--- config.mk ---
export PLATFORM = ihp-sg13g2
export DESIGN_NAME = instruction_fetch_controller_flat
export DESIGN_NICKNAME = d
export VERILOG_FILES = /design/src/rtl/instruction_fetch_controller_if.sv /design/src/rtl/instruction_fetch_controller.sv /design/src/flat_wrapper.sv
export SDC_FILE = /design/constraint.sdc
export NUM_CORES = 1
export LEC_CHECK = 0
export BUFFER_PORTS_ARGS = -buffer_cell sg13g2_buf_2
export CAP_MARGIN = 20
export CORE_MARGIN = 20
export CORE_UTILIZATION = 56
export DETAILED_ROUTE_END_ITERATION = 16
export PLACE_DENSITY = 0.81
export SETUP_SLACK_MARGIN = 0.5
export SLEW_MARGIN = 20
export SYNTH_ARGS = -nofsm -noshare
export SYNTH_HDL_FRONTEND = slang
export SYNTH_SLANG_ARGS = --single-unit
--- constraint.sdc ---
create_clock -name clk -period 2 [get_ports clk]
set_input_delay 0 -clock clk [delete_from_list [all_inputs] [get_ports clk]]
set_output_delay 0 -clock clk [all_outputs]
set_load 0.02 [all_outputs]
--- src/rtl/instruction_fetch_controller_if.sv ---
// Handshake bundle shared by the fetch controller, the instruction memory and decode.
// The controller drives the master side; memory, decode and branch logic form the slave side.
interface instruction_fetch_controller_if;
    logic        start;
    logic        mem_load;
    logic        mem_req;
    logic [63:0] mem_addr;
    logic [63:0] mem_data;
    logic        mem_ready;
    logic        redirect_valid;
    logic [63:0] redirect_pc;
    logic        inst_valid;
    logic        inst_ready;
    logic [63:0] inst_data;
    logic [63:0] inst_pc;
    logic        busy;
    logic        halted;
    logic        timeout_err;

    modport master (
        input  start, mem_data, mem_ready, redirect_valid, redirect_pc, inst_ready,
        output mem_load, mem_req, mem_addr, inst_valid, inst_data, inst_pc,
               busy, halted, timeout_err
    );

    modport slave (
        output start, mem_data, mem_ready, redirect_valid, redirect_pc, inst_ready,
        input  mem_load, mem_req, mem_addr, inst_valid, inst_data, inst_pc,
               busy, halted, timeout_err
    );
endinterface

--- src/rtl/instruction_fetch_controller.sv ---
// Front-end fetch sequencer: triggers the image load, walks the PC one 8-byte word at a time,
// buffers returned words in a small FIFO for decode, and handles redirects, halt and timeouts.
module instruction_fetch_controller #(
    parameter int unsigned NUM_INSTRUCTIONS = 5,
    parameter logic [63:0] RESET_PC         = 64'd0,
    parameter int unsigned FIFO_DEPTH       = 2,
    parameter int unsigned MAX_WAIT         = 15
) (
    input  logic                           clk,
    input  logic                           reset,
    instruction_fetch_controller_if.master bus
);
    localparam int unsigned PTR_W  = (FIFO_DEPTH > 1) ? $clog2(FIFO_DEPTH) : 1;
    localparam int unsigned CNT_W  = $clog2(FIFO_DEPTH + 1);
    localparam int unsigned WAIT_W = (MAX_WAIT > 0) ? $clog2(MAX_WAIT + 1) : 1;

    localparam logic [63:0]       PC_LIMIT  = 64'(NUM_INSTRUCTIONS) << 3;
    localparam logic [PTR_W-1:0]  PTR_LAST  = PTR_W'(FIFO_DEPTH - 1);
    localparam logic [CNT_W-1:0]  CNT_FULL  = CNT_W'(FIFO_DEPTH);
    localparam logic [WAIT_W-1:0] WAIT_LAST = WAIT_W'(MAX_WAIT - 1);

    typedef enum logic [2:0] {
        S_IDLE  = 3'd0,
        S_LOAD  = 3'd1,
        S_FETCH = 3'd2,
        S_HALT  = 3'd3,
        S_ERROR = 3'd4
    } state_t;

    state_t              state_r;
    logic [63:0]         pc_r;
    logic [63:0]         mem_addr_r;
    logic                mem_req_r;
    logic                mem_load_r;
    logic                busy_r;
    logic                halted_r;
    logic                timeout_err_r;
    logic [WAIT_W-1:0]   wait_r;

    logic [63:0]         fifo_pc_r   [FIFO_DEPTH];
    logic [63:0]         fifo_data_r [FIFO_DEPTH];
    logic [PTR_W-1:0]    rd_ptr_r;
    logic [PTR_W-1:0]    wr_ptr_r;
    logic [CNT_W-1:0]    count_r;

    logic                in_fetch_s;
    logic                redir_s;
    logic [63:0]         redir_pc_s;
    logic                push_s;
    logic                pop_s;
    logic                nonempty_s;
    logic                inst_valid_s;
    logic                timeout_s;
    logic                flush_s;
    logic                issue_ok_s;

    function automatic logic [PTR_W-1:0] ptr_inc(input logic [PTR_W-1:0] p);
        if (p == PTR_LAST) begin
            return PTR_W'(0);
        end else begin
            return p + PTR_W'(1);
        end
    endfunction

    // A redirect outranks both the memory response and the decode pop in the same cycle.
    assign in_fetch_s   = (state_r == S_FETCH);
    assign redir_s      = bus.redirect_valid && (in_fetch_s || (state_r == S_HALT));
    assign redir_pc_s   = bus.redirect_pc & ~64'h7;
    assign push_s       = in_fetch_s && mem_req_r && bus.mem_ready && !redir_s;
    assign nonempty_s   = (count_r != CNT_W'(0));
    assign inst_valid_s = nonempty_s && !bus.redirect_valid;
    assign pop_s        = inst_valid_s && bus.inst_ready;
    assign timeout_s    = in_fetch_s && mem_req_r && !bus.mem_ready && !redir_s
                          && (wait_r == WAIT_LAST);
    assign flush_s      = redir_s || timeout_s;
    assign issue_ok_s   = !mem_req_r && (pc_r < PC_LIMIT) && (count_r < CNT_FULL);

    assign bus.mem_load    = mem_load_r;
    assign bus.mem_req     = mem_req_r;
    assign bus.mem_addr    = mem_addr_r;
    assign bus.busy        = busy_r;
    assign bus.halted      = halted_r;
    assign bus.timeout_err = timeout_err_r;
    assign bus.inst_valid  = inst_valid_s;
    assign bus.inst_data   = nonempty_s ? fifo_data_r[rd_ptr_r] : 64'd0;
    assign bus.inst_pc     = nonempty_s ? fifo_pc_r[rd_ptr_r]   : 64'd0;

    // Instruction buffer: circular FIFO of {pc, word}, flushed on redirect or timeout
    always_ff @(posedge clk) begin
        if (reset || flush_s) begin
            rd_ptr_r <= PTR_W'(0);
            wr_ptr_r <= PTR_W'(0);
            count_r  <= CNT_W'(0);
        end else begin
            if (push_s) begin
                fifo_pc_r[wr_ptr_r]   <= pc_r;
                fifo_data_r[wr_ptr_r] <= bus.mem_data;
                wr_ptr_r              <= ptr_inc(wr_ptr_r);
            end
            if (pop_s) begin
                rd_ptr_r <= ptr_inc(rd_ptr_r);
            end
            case ({push_s, pop_s})
                2'b10:   count_r <= count_r + CNT_W'(1);
                2'b01:   count_r <= count_r - CNT_W'(1);
                default: count_r <= count_r;
            endcase
        end
    end

    // Control FSM: sequencing, PC walk, single-outstanding request and status flags
    always_ff @(posedge clk) begin
        if (reset) begin
            state_r       <= S_IDLE;
            pc_r          <= RESET_PC;
            mem_addr_r    <= 64'd0;
            mem_req_r     <= 1'b0;
            mem_load_r    <= 1'b0;
            busy_r        <= 1'b0;
            halted_r      <= 1'b0;
            timeout_err_r <= 1'b0;
            wait_r        <= WAIT_W'(0);
        end else begin
            mem_load_r <= 1'b0;
            case (state_r)
                S_IDLE: begin
                    if (bus.start) begin
                        state_r    <= S_LOAD;
                        pc_r       <= RESET_PC;
                        mem_load_r <= 1'b1;
                        busy_r     <= 1'b1;
                    end
                end
                S_LOAD: begin
                    // The first request is launched on the edge leaving LOAD.
                    state_r <= S_FETCH;
                    if (issue_ok_s) begin
                        mem_req_r  <= 1'b1;
                        mem_addr_r <= pc_r;
                    end
                end
                S_FETCH: begin
                    if (redir_s) begin
                        pc_r      <= redir_pc_s;
                        mem_req_r <= 1'b0;
                        wait_r    <= WAIT_W'(0);
                    end else if (mem_req_r) begin
                        if (bus.mem_ready) begin
                            pc_r      <= pc_r + 64'd8;
                            mem_req_r <= 1'b0;
                            wait_r    <= WAIT_W'(0);
                        end else if (timeout_s) begin
                            state_r       <= S_ERROR;
                            mem_req_r     <= 1'b0;
                            busy_r        <= 1'b0;
                            timeout_err_r <= 1'b1;
                            wait_r        <= WAIT_W'(0);
                        end else begin
                            wait_r <= wait_r + WAIT_W'(1);
                        end
                    end else if (issue_ok_s) begin
                        mem_req_r  <= 1'b1;
                        mem_addr_r <= pc_r;
                    end else if (count_r == CNT_W'(0)) begin
                        // Nothing in flight, buffer drained and PC past the image.
                        state_r  <= S_HALT;
                        busy_r   <= 1'b0;
                        halted_r <= 1'b1;
                    end
                end
                S_HALT: begin
                    if (redir_s) begin
                        state_r   <= S_FETCH;
                        pc_r      <= redir_pc_s;
                        mem_req_r <= 1'b0;
                        wait_r    <= WAIT_W'(0);
                        busy_r    <= 1'b1;
                        halted_r  <= 1'b0;
                    end
                end
                S_ERROR: begin
                    state_r <= S_ERROR;
                end
                default: begin
                    state_r   <= S_IDLE;
                    mem_req_r <= 1'b0;
                    busy_r    <= 1'b0;
                    halted_r  <= 1'b0;
                end
            endcase
        end
    end
endmodule

--- src/flat_wrapper.sv ---
// flat-port wrapper written by rule: the top's interface ports become plain ports
module instruction_fetch_controller_flat 
#(
    parameter int unsigned NUM_INSTRUCTIONS = 5,
    parameter logic [63:0] RESET_PC         = 64'd0,
    parameter int unsigned FIFO_DEPTH       = 2,
    parameter int unsigned MAX_WAIT         = 15
)
  (clk, reset, bus_start, bus_mem_data, bus_mem_ready, bus_redirect_valid, bus_redirect_pc, bus_inst_ready, bus_mem_load, bus_mem_req, bus_mem_addr, bus_inst_valid, bus_inst_data, bus_inst_pc, bus_busy, bus_halted, bus_timeout_err);
  instruction_fetch_controller_if bus_i ();
  input  logic clk;
  input  logic reset;
  input wire logic [$bits(bus_i.start)-1:0] bus_start;
  input wire logic [$bits(bus_i.mem_data)-1:0] bus_mem_data;
  input wire logic [$bits(bus_i.mem_ready)-1:0] bus_mem_ready;
  input wire logic [$bits(bus_i.redirect_valid)-1:0] bus_redirect_valid;
  input wire logic [$bits(bus_i.redirect_pc)-1:0] bus_redirect_pc;
  input wire logic [$bits(bus_i.inst_ready)-1:0] bus_inst_ready;
  output wire logic [$bits(bus_i.mem_load)-1:0] bus_mem_load;
  output wire logic [$bits(bus_i.mem_req)-1:0] bus_mem_req;
  output wire logic [$bits(bus_i.mem_addr)-1:0] bus_mem_addr;
  output wire logic [$bits(bus_i.inst_valid)-1:0] bus_inst_valid;
  output wire logic [$bits(bus_i.inst_data)-1:0] bus_inst_data;
  output wire logic [$bits(bus_i.inst_pc)-1:0] bus_inst_pc;
  output wire logic [$bits(bus_i.busy)-1:0] bus_busy;
  output wire logic [$bits(bus_i.halted)-1:0] bus_halted;
  output wire logic [$bits(bus_i.timeout_err)-1:0] bus_timeout_err;
  assign bus_i.start = bus_start;
  assign bus_i.mem_data = bus_mem_data;
  assign bus_i.mem_ready = bus_mem_ready;
  assign bus_i.redirect_valid = bus_redirect_valid;
  assign bus_i.redirect_pc = bus_redirect_pc;
  assign bus_i.inst_ready = bus_inst_ready;
  assign bus_mem_load = bus_i.mem_load;
  assign bus_mem_req = bus_i.mem_req;
  assign bus_mem_addr = bus_i.mem_addr;
  assign bus_inst_valid = bus_i.inst_valid;
  assign bus_inst_data = bus_i.inst_data;
  assign bus_inst_pc = bus_i.inst_pc;
  assign bus_busy = bus_i.busy;
  assign bus_halted = bus_i.halted;
  assign bus_timeout_err = bus_i.timeout_err;
  instruction_fetch_controller #(.NUM_INSTRUCTIONS(NUM_INSTRUCTIONS), .RESET_PC(RESET_PC), .FIFO_DEPTH(FIFO_DEPTH), .MAX_WAIT(MAX_WAIT)) u_core (.clk(clk), .reset(reset), .bus(bus_i));
endmodule
==> results of run 1 <==
==> layer usage <==
layer   part of all wire  up-vias
Metal1                 -     8341
Metal2              0.52     7830
Metal3              0.41      815
Metal4             0.068       16
Metal5            0.0022        -
==> cell families after synthesis <==
| logic type | count (synthesis) |
|---|---|
| xor+xnor | 18 |
| simple gates | 665 |
| other cells | 2 |
| buf+inv | 243 |
| mux | 251 |
| flops | 389 |
| compound gates | 306 |
==> registers in the layout, indices dropped and copies added, names as in the netlist, named ones only <==
signal / cells
u_core.bus.mem_addr: 61
u_core.bus.halted: 1
u_core.bus.mem_load: 1
u_core.count_r: 2
u_core.bus.mem_req: 1
u_core.wait_r: 4
u_core.bus.busy: 1
u_core.pc_r: 61
u_core.rd_ptr_r: 1
u_core.bus.timeout_err: 1
u_core.fifo_pc_r: 122
u_core.fifo_data_r: 128
u_core.wr_ptr_r: 1
u_core.state_r: 3
==> critical path, cell delays in order, from the launching register on <==
cell,delay [ps]
dfrbpq_2,220
and4_1,180
nand4_1,120
buf_2,130
nor4_2,190
buf_2,140
buf_2,90
nand4_1,140
mux2_1,160
a21o_1,120
==> where the power goes <==
| group | switching (mW) | internal, mW |
|---|---|---|
| Combinational | 0.614 | 0.554 |
| Sequential | 0.0797 | 10.8 |
| Clock | 2.32 | 4.40 |
==> placed cells by master, fill, tap and decap left out, drive strengths merged, types with 18 or more instances in the layout <==
master	n
a22oi	33
and3	20
a21oi	165
buf	724
nor4	30
nand3	66
dlygate4sd3	127
inv	18
nand2	194
mux2	251
and2	82
a21o	27
nor2	51
nand2b	139
nand4	26
dfrbpq	389
o21ai	74
tiehi	389
==> through the flow <==
step	cells	util
after floorplan	2267	-
after global placement	2586	0.641
after detailed placement	2586	0.641
after CTS	2840	0.733
after global routing	2893	0.760
final	2893	0.760
==> repair_timing <==
item	4_1_cts	5_1_grt
resized for setup	129	172
setup buffers	61	53
hold buffers	127	0
setup endpoints to repair	444	368
pin swaps	29	44
endpoints found under the hold margin	193	0
==> cell type report <==
cell class	count	share of cell area
Sequential cell	389	0.400
Timing Repair Buffer	785	0.188
Tie cell	395	0.0599
Clock buffer	66	0.0580
Inverter	18	0.00205
Multi-Input combinational cell	1240	0.293
==> path summary, 6_finish.rpt <==
| kind | start | cells after the start | end | slack (ps) |
|---|---|---|---|---|
| max | u_core.pc_r[16] | 9 | u_core.pc_r[62] | 380 |
| min | reset | 4 | u_core.bus.mem_addr[20] | 70 |
| max reg2reg | u_core.pc_r[16] | 9 | u_core.pc_r[62] | 380 |
| min reg2reg | u_core.bus.mem_addr[63] | 1 | u_core.bus.mem_addr[63] | 270 |
==> reports/summary.txt, run 1 <==
Wire length on Metal4 = 5.89 mm
Setup Crit Path Kind = reg2reg
WP data required = 2210 ps
First-pass GRT wire length = 124 mm
Worst VDD drop = 14.5 mV
Gr ovfl total = 0
Actual slew at the worst max-slew pin = 301 ps
Tcrit/Tclk final = 0.809
CP Capture Type = flip-flop
Yosys warns = 1
Synth cell types = 38
Metal3 GRT Util = 0.181
WL Metal2 = 45.1 mm
Post-synthesis compound-gate area fraction = 0.0831
Mapped Cells = 1874
Placed cell areas = 40400 sq um
Core area = 63000 sq um
Pwr/cell area = 392 nW/um^2
Yosys top cell area share = 0.533
Sequential cell area fraction in the yosys report = 0.533
Reg clk slew, reported paths = 30 ps
Initial Util = 0.568
F_max = 618 MHz
Rel. slew slack = 0.880
Pre-CTS setup slack = 159 ps
# Taps = 0
Die area = 85700 sq um
Final Max Tran Viols = 0
Cell accounting for the most synthesized area = dfrbpq_1
Total number of vias = 17002
Outcome = finished clean
Diode count = 0
Post-DRT Antenna Nets = 0
Clock insertion delay at the later pin of the skew report = 340 ps
# DRC = 0
Clk sink count = 389
1st-pass router iterations = 5
MaxCap Viol Count = 0
1st-iter DRT viols = 1330
Setup TNS = 0 ps
Final Hold Viols = 0
Worst Path Max Fanout = 5
Clock skew = 16.4 ps
Largest net degree at the start of global routing = 9
Global Route Usage Sum = 0.123
GP Congestion = 0.554
Final net count = 3021
RSZ-0062 raised after global routing = true
Layout area overhead = 33.8%
WL final = 86.8 mm
Pleak = 1380 nW
Mux cell area share after synthesis = 0.127
Detailed-route wire length per cell = 30.0 um
Area occupied by multi-input gates = 14000 sq um
Max-fanout violation count = 0
Syn_area_per_cell = 19.1 sq um
Clock root cell = buf_8
Largest family of logic cells by synthesized area = simple AND/OR/NAND/NOR gates
Initial antenna violation count = 0
Final worst slack = 383 ps
TritonCTS clock tree = done
Synthesis-stage register bit count = 389
Vias per std cell = 5.88
Worst hold slack = 74.3 ps
Fill cells = 2318
Crit start category = flip-flop
H-tree lvl count = 3
Vias in the first global route = 16618
Syn Std Cell Area = 35800 sq um
Metal4 Use GR = 0.00931
Max Root-Sink Buffers = 3
Post-synthesis simple-gate area fraction = 0.166
Xor-xnor portion of the synthesized cell area = 0.00731
Minimum clock period = 1620 ps
Worst hold path type = in2reg
DP HPWL = 60.8 mm
IO Pins = 332
Top cells by area, synth = dfrbpq_1, mux2_1, a21oi_1
Vert. Die Dim = 293 um
Share of post-route cells with drive strength above 1 = 0.222
GRT Metal2 Usage = 0.318
# port buffers = 322
Busiest grt layer = Metal2
Total CTS buffers = 58
Std cell rows = 66
Power, Total = 18.7 mW
Metal3 WL = 35.6 mm
Die Span X = 293 um
Ys flop type = dfrbpq_1
Final setup vio count = 0
List of most frequent post-synthesis cells = dfrbpq_1, mux2_1, nand2_1
Reg area = 19100 sq um
Final instance area = 47800 sq um
Most frequent cell after synthesis = dfrbpq_1
Crit path DAT = 1830 ps
Power figures use the tool's default switching activity.
==> run 2: changes to the inputs <==
- CORE_UTILIZATION: 56 -> 52
- PLACE_DENSITY: 0.81 -> 0.79
- clock period: 2 -> 1.3 ns (I/O delays scaled with it)
==> run 2 against run 1 <==
  * The run now ends with setup timing unresolved
  * Register-to-register slack got worse by 670 ps
  * Highest routed layer unchanged
  * Critical endpoint is now u_core.pc_r[45]
  * Fmax rose by 1.7%
  * Largest cell class unchanged
  * Utilization rose by 6.2 points
  * Routed wire length rose by 29%
  * Flip-flop and latch count did not move
  * Worst setup slack got worse by 670 ps
  * Sequential share of layout area fell by 5.5 points
  * Design area rose by 16%
  * Clock skew barely moved
==> reports/summary.txt, run 2 (same netlist as run 1, synthesis figures left out) <==
Outcome = finished with violations
Failing checks = setup timing
Vert. Die Dim = 302 um (+3.3%)
Fill cells = 1970 (-15%)
Non-filler cells, final = 3082 (+6.5%)
Initial antenna violation count = 1 (+1)
Clock insertion delay at the later pin of the skew report = 360 ps (+20 ps)
Largest net degree at the start of global routing = 9 (unchanged)
Power, Total = 29.6 mW (+58%)
MaxCap Viol Count = 0 (unchanged)
GP Congestion = 0.554 (about the same)
H-tree lvl count = 3 (unchanged)
# Taps = 0 (unchanged)
RR Endpoint = u_core.pc_r[45]
Sw power = 5.08 mW (+68%)
TritonCTS clock tree = done
Gr ovfl total = 0 (unchanged)
Worst VDD drop = 25.5 mV (+76%)
Clk sink count = 389 (unchanged)
Hold wc startpoint = bus_redirect_valid
WL final = 112 mm (+29%)
Setup Crit Path Kind = reg2reg
Final Hold Viols = 0 (unchanged)
Placed cell areas = 42800 sq um (+5.9%)
Global Route Usage Sum = 0.136 (+0.0127)
Final setup vio count = 498 (+498)
Most frequent cells in the layout = tiehi, dfrbpq_1, buf_2, buf_1, mux2_1
Crit start category = flip-flop
Share of post-route cells with drive strength above 1 = 0.287 (+0.0652)
Pwr/cell area = 534 nW/um^2 (+36%)
Setup TNS = -66970 ps (-66970 ps)
1st-pass router iterations = 5 (unchanged)
Switching part of the total = 0.172 (+0.0109)
Tcrit/Tclk final = 1.22 (+0.415)
Top Registers = u_core.fifo_data_r x128, u_core.fifo_pc_r x122
Final net count = 3210 (+6.3%)
RSZ-0062 raised after global routing = true
P_int = 24.5 mW (+56%)
Crit path from = u_core.pc_r[15]
Most common cell after layout, fill and taps aside = tiehi
Final Max Tran Viols = 0 (unchanged)
Clk pwr share = 0.357 (-0.002)
Placed insts = 2753 (+6.5%)
R2R depth = 11 (+2)
Clock skew = 15.9 ps (-0.477 ps)
Core area = 67400 sq um (+6.9%)
IO Pins = 332 (unchanged)
Max FFs per register = 128 (unchanged)
Worst Path Max Fanout = 3 (-2)
Final worst slack = -290 ps (-673 ps)
Max Root-Sink Buffers = 3 (unchanged)
CP Capture Type = flip-flop
Post-DRT Antenna Nets = 0 (unchanged)
Minimum clock period = 1590 ps (-27.0 ps)
Final instance area = 55400 sq um (+16%)
# DRC = 0 (unchanged)
WL Metal2 = 59.4 mm (+32%)
Pleak = 1430 nW (+3.3%)
Diode count = 0 (unchanged)
R2r startpoint = u_core.pc_r[15]
Flop pwr share = 0.564 (-0.015)
Detailed-route wire length per cell = 36.4 um (+21%)
Setup crit end = u_core.pc_r[45]
Vias per std cell = 6.38 (+8.5%)
Clock root cell = buf_8
Crit path DAT = 1820 ps (about the same)
Biggest register = u_core.fifo_data_r
Logic gate share of total power = 0.079 (+0.017)
Std cell rows = 68 (+3.0%)
Actual slew at the worst max-slew pin = 291 ps (-9.58 ps)
Metal3 WL = 41.8 mm (+18%)
First-pass GRT wire length = 142 mm (+15%)
WP data required = 1530 ps (-680 ps)
Max-fanout violation count = 0 (unchanged)
Initial Util = 0.531 (-0.0369)
F_max = 629 MHz (+1.7%)
Total CTS buffers = 58 (unchanged)
R2R setup slack = -290 ps (-670 ps)
Wire length on Metal4 = 10.7 mm (+82%)
Total number of vias = 19653 (+16%)
Vias in the first global route = 17989 (+8.3%)
Die area = 91400 sq um (+6.6%)
Reg clk slew, reported paths = 30 ps (about the same)
Worst hold path type = in2reg
Rel. slew slack = 0.884 (+0.00382)
Layout area overhead = 54.8%
Die Span X = 302 um (+3.3%)
# port buffers = 322 (unchanged)
1st-iter DRT viols = 1735 (+30%)
Utilization after layout = 0.822 (+0.0623)
DP HPWL = 65.0 mm (+6.8%)
-- run 2: changes by cell type in the layout (fill, tap and decap cells not counted), sizes merged --
cell,delta
buf,+187
dlygate4sd3,+2
-- run 2: per-stage QoR --
stage / setup slack (ps) / hold WS [ps]
after floorplan: -161 / 106
after global placement: -413 / 188
after detailed placement: -475 / 189
after CTS: -227 / 3.51
after global routing: -383 / 65.4
final: -290 / 78.1
-- run 2: worst min path at each step --
stage | cells past startpoint | to
floorplan | 2 | u_core.pc_r[30]
global placement | 3 | u_core.pc_r[30]
detailed placement | 3 | u_core.pc_r[30]
CTS | 4 | u_core.state_r[2]
global route | 4 | u_core.bus.timeout_err
finish | 4 | u_core.bus.timeout_err
-- run 2: layer usage --
| layer | vias to the layer above | share of wire | track usage |
|---|---|---|---|
| Metal1 | 8737 | - | - |
| Metal2 | 9499 | 0.53 | 0.362 |
| Metal5 | - | 0.0020 | 0 |
| Metal3 | 1375 | 0.37 | 0.191 |
| Metal4 | 42 | 0.095 | 0.0101 |
-- run 2: final cells by class --
| cell class | instances | area (sq um) | share of cell area |
|---|---|---|---|
| repair buffers | 974 | 15700 | 0.284 |
| tie cells | 395 | 2870 | 0.0518 |
| multi-input cells | 1240 | 14800 | 0.267 |
| clock buffers | 66 | 2780 | 0.0501 |
| inverters | 18 | 99.8 | 0.00180 |
| flip-flops and latches | 389 | 19100 | 0.345 |
-- run 2: power groups by stage --
| stage | logic, mW | registers [mW] | clock network, mW |
|---|---|---|---|
| 2_1_floorplan | 0.885 | 16.7 | 0 |
| 3_3_place_gp | 1.38 | 16.8 | 0 |
| 3_5_place_dp | 1.42 | 16.8 | 0 |
| 4_1_cts | 1.87 | 16.6 | 10.4 |
| 5_1_grt | 2.46 | 16.7 | 10.9 |
| 6_report | 2.33 | 16.7 | 10.6 |
-- run 2: what timing repair did --
item | in CTS | in global routing
endpoints found under the hold margin | 193 | 0
setup buffers | 62 | 72
endpoints found under the setup margin | 516 | 516
hold buffers | 129 | 0
resized for setup | 449 | 262
pin swaps | 47 | 71
-- run 2: worst max-delay path, stage by stage (launching register included) --
cell	delay, ps
dfrbpq_1	190
buf_2	90
and4_1	160
nand4_1	110
buf_2	130
nor4_2	120
buf_2	130
buf_1	80
buf_2	80
nand4_1	140
or4_1	190
nand4_1	50
==> run 3: changes to the inputs <==
- CAP_MARGIN: 20 -> default
- CORE_UTILIZATION: 52 -> 25
- PLACE_DENSITY: 0.79 -> default
==> run 3 against run 2 <==
  * The run still ends with setup timing unresolved
  * Cell count grew 1.1%
  * Via count decreased by 15%
  * Clock power is 6% higher
  * Highest routed layer unchanged
  * Total power increased by 2.3%
  * Worst setup slack improved by 91 ps
  * Clock skew decreased by 6.4 ps
  * Non-clock buffer count up 35
  * Critical endpoint is now u_core.fifo_data_r[0][2]
  * Critical path depth decreased by 2
==> reports/summary.txt, run 3 (same netlist as run 1, synthesis figures left out) <==
Crit path DAT = 1670 ps (-150 ps)
Failing checks = setup timing
Max-fanout violation count = 0 (unchanged)
WP data required = 1470 ps (-60 ps)
Detailed-route wire length per cell = 32.1 um (-12%)
Rel. slew slack = 0.882 (-0.00137)
Placed insts = 2801 (+1.7%)
Pre-CTS setup slack = -278 ps (+197 ps)
Vias in the first global route = 17696 (-1.6%)
DP HPWL = 71.7 mm (+10%)
Global Route Usage Sum = 0.0695 (-0.0667)
Worst VDD drop = 15.3 mV (-40%)
Outcome = finished with violations
Worst hold slack = 40.0 ps (-38.0 ps)
Setup TNS = -43860 ps (+23120 ps)
Post-DRT Antenna Nets = 0 (unchanged)
Core area = 141000 sq um (+110%)
Top Registers = u_core.fifo_data_r x128, u_core.fifo_pc_r x122
Clock root cell = buf_16
# port buffers = 322 (unchanged)
Initial antenna violation count = 1 (unchanged)
Max FFs per register = 128 (unchanged)
Clock insertion delay at the later pin of the skew report = 300 ps (-60 ps)
H-tree lvl count = 3 (unchanged)
CP Capture Type = flip-flop
Clock skew = 9.48 ps (-6.41 ps)
R2R depth = 9 (-2)
Minimum clock period = 1500 ps (-91.0 ps)
Vert. Die Dim = 418 um (+38%)
1st-iter DRT viols = 860 (-50%)
IO Pins = 332 (unchanged)
# DRC = 0 (unchanged)
F_max = 667 MHz (+6.1%)
TritonCTS clock tree = done
WL final = 100 mm (-11%)
Final net count = 3245 (+1.1%)
Final worst slack = -199 ps (+91.0 ps)
R2R setup slack = -200 ps (+90 ps)
Diode count = 0 (unchanged)
Layout area overhead = 59.8%
Final setup vio count = 376 (-24%)
First-pass GRT wire length = 139 mm (-2.1%)
Crit start category = flip-flop
Largest net degree at the start of global routing = 9 (unchanged)
RR Endpoint = u_core.fifo_data_r[0][2]
Crit path from = u_core.bus.mem_req
Final Hold Viols = 0 (unchanged)
Pwr/cell area = 529 nW/um^2 (-0.89%)
Non-filler cells, final = 3117 (+1.1%)
Utilization after layout = 0.404 (-0.417)
Reg clk slew, reported paths = 30 ps (about the same)
RSZ-0062 raised after global routing = true
Initial Util = 0.253 (-0.278)
Fill cells = 8148 (+310%)
# Taps = 0 (unchanged)
Worst hold path type = in2reg
Share of post-route cells with drive strength above 1 = 0.300 (+0.0131)
Tcrit/Tclk final = 1.15 (-0.0700)
MaxCap Viol Count = 0 (unchanged)
Most common cell after layout, fill and taps aside = tiehi
Total CTS buffers = 58 (unchanged)
Pleak = 5880 nW (+310%)
Final Max Tran Viols = 0 (unchanged)
Actual slew at the worst max-slew pin = 295 ps (+3.43 ps)
GP Congestion = 0.586 (+5.8%)
Setup crit end = u_core.fifo_data_r[0][2]
1st-pass router iterations = 5 (unchanged)
Max Root-Sink Buffers = 3 (unchanged)
Die area = 175000 sq um (+91%)
Die Span X = 418 um (+38%)
Biggest register = u_core.fifo_data_r
Setup Crit Path Kind = reg2reg
Gr ovfl total = 0 (unchanged)
Clk sink count = 389 (unchanged)
Vias per std cell = 5.39 (-15%)
Worst Path Max Fanout = 8 (+5)
Most frequent cells in the layout = tiehi, dfrbpq_1, buf_2, buf_1, mux2_1
Std cell rows = 99 (+46%)
Total number of vias = 16801 (-15%)
R2r startpoint = u_core.bus.mem_req
run 3: cell types whose count changed in the layout (fill, tap and decap cells not counted), moves of 4 or more:
cell           change
buf_8             +24
dfrbpq_1          -12
nor2_1             +5
nor2_2             -5
a21oi_1            +4
nor4_1             -4
nor4_2             +4
buf_2              -7
a21oi_2            -4
buf_16            +34
dlygate4sd3_1     -13
dfrbpq_2          +12
run 3: stage by stage:
step	power, mW	instance area (sq um)
6_report	30.2	57200
5_1_grt	31.0	57200
4_1_cts	30.0	54300
3_5_place_dp	18.4	43500
3_3_place_gp	18.4	43400
2_1_floorplan	17.6	38900
run 3: report_power, final:
part	internal (mW)	switching [mW]	total, mW
Clock	7.32	3.83	11.2
Combinational	1.32	1.12	2.43
Sequential	16.6	0.104	16.7
run 3: metal layers:
layer	global-route usage	wire length, um	up-vias
Metal3	0.123	46800	355
Metal1	-	-	8805
Metal4	0.000712	2380	10
Metal2	0.156	50800	7631
Metal5	0	90	-
run 3: timing repair:
item | CTS | global route
pin swaps | 96 | 64
endpoints found under the setup margin | 516 | 516
setup buffers | 87 | 47
hold endpoints to repair | 180 | 0
hold buffers | 116 | 0
gates resized for setup | 549 | 266
run 3: layout make-up:
cell class / instances / area, sq um / area share
Clock buffer: 66 / 2970 / 0.0520
Inverter: 18 / 102 / 0.00178
Multi-Input combinational cell: 1240 / 14800 / 0.259
Sequential cell: 389 / 19100 / 0.334
Tie cell: 395 / 2870 / 0.0502
Timing Repair Buffer: 1009 / 17300 / 0.303
run 3: worst min path at each step:
stage,from,endpoint,slack [ps],depth (start not counted)
4_1_cts,bus_redirect_pc[6],u_core.pc_r[6],1,5
5_1_grt,bus_redirect_pc[17],u_core.pc_r[17],20,4
3_5_place_dp,bus_redirect_pc[30],u_core.pc_r[30],180,3
2_1_floorplan,bus_redirect_pc[30],u_core.pc_r[30],110,2
3_3_place_gp,bus_redirect_pc[30],u_core.pc_r[30],190,3
6_report,bus_redirect_pc[17],u_core.pc_r[17],40,4
run 3: worst max-delay path, stage by stage (launching register included):
cell and delay, ps:
dfrbpq_2 210, buf_8 80, nand2b_1 80, or4_1 190, nand2b_1 150, nor2_2 150
buf_8 150, buf_16 110, buf_16 80, mux2_1 180
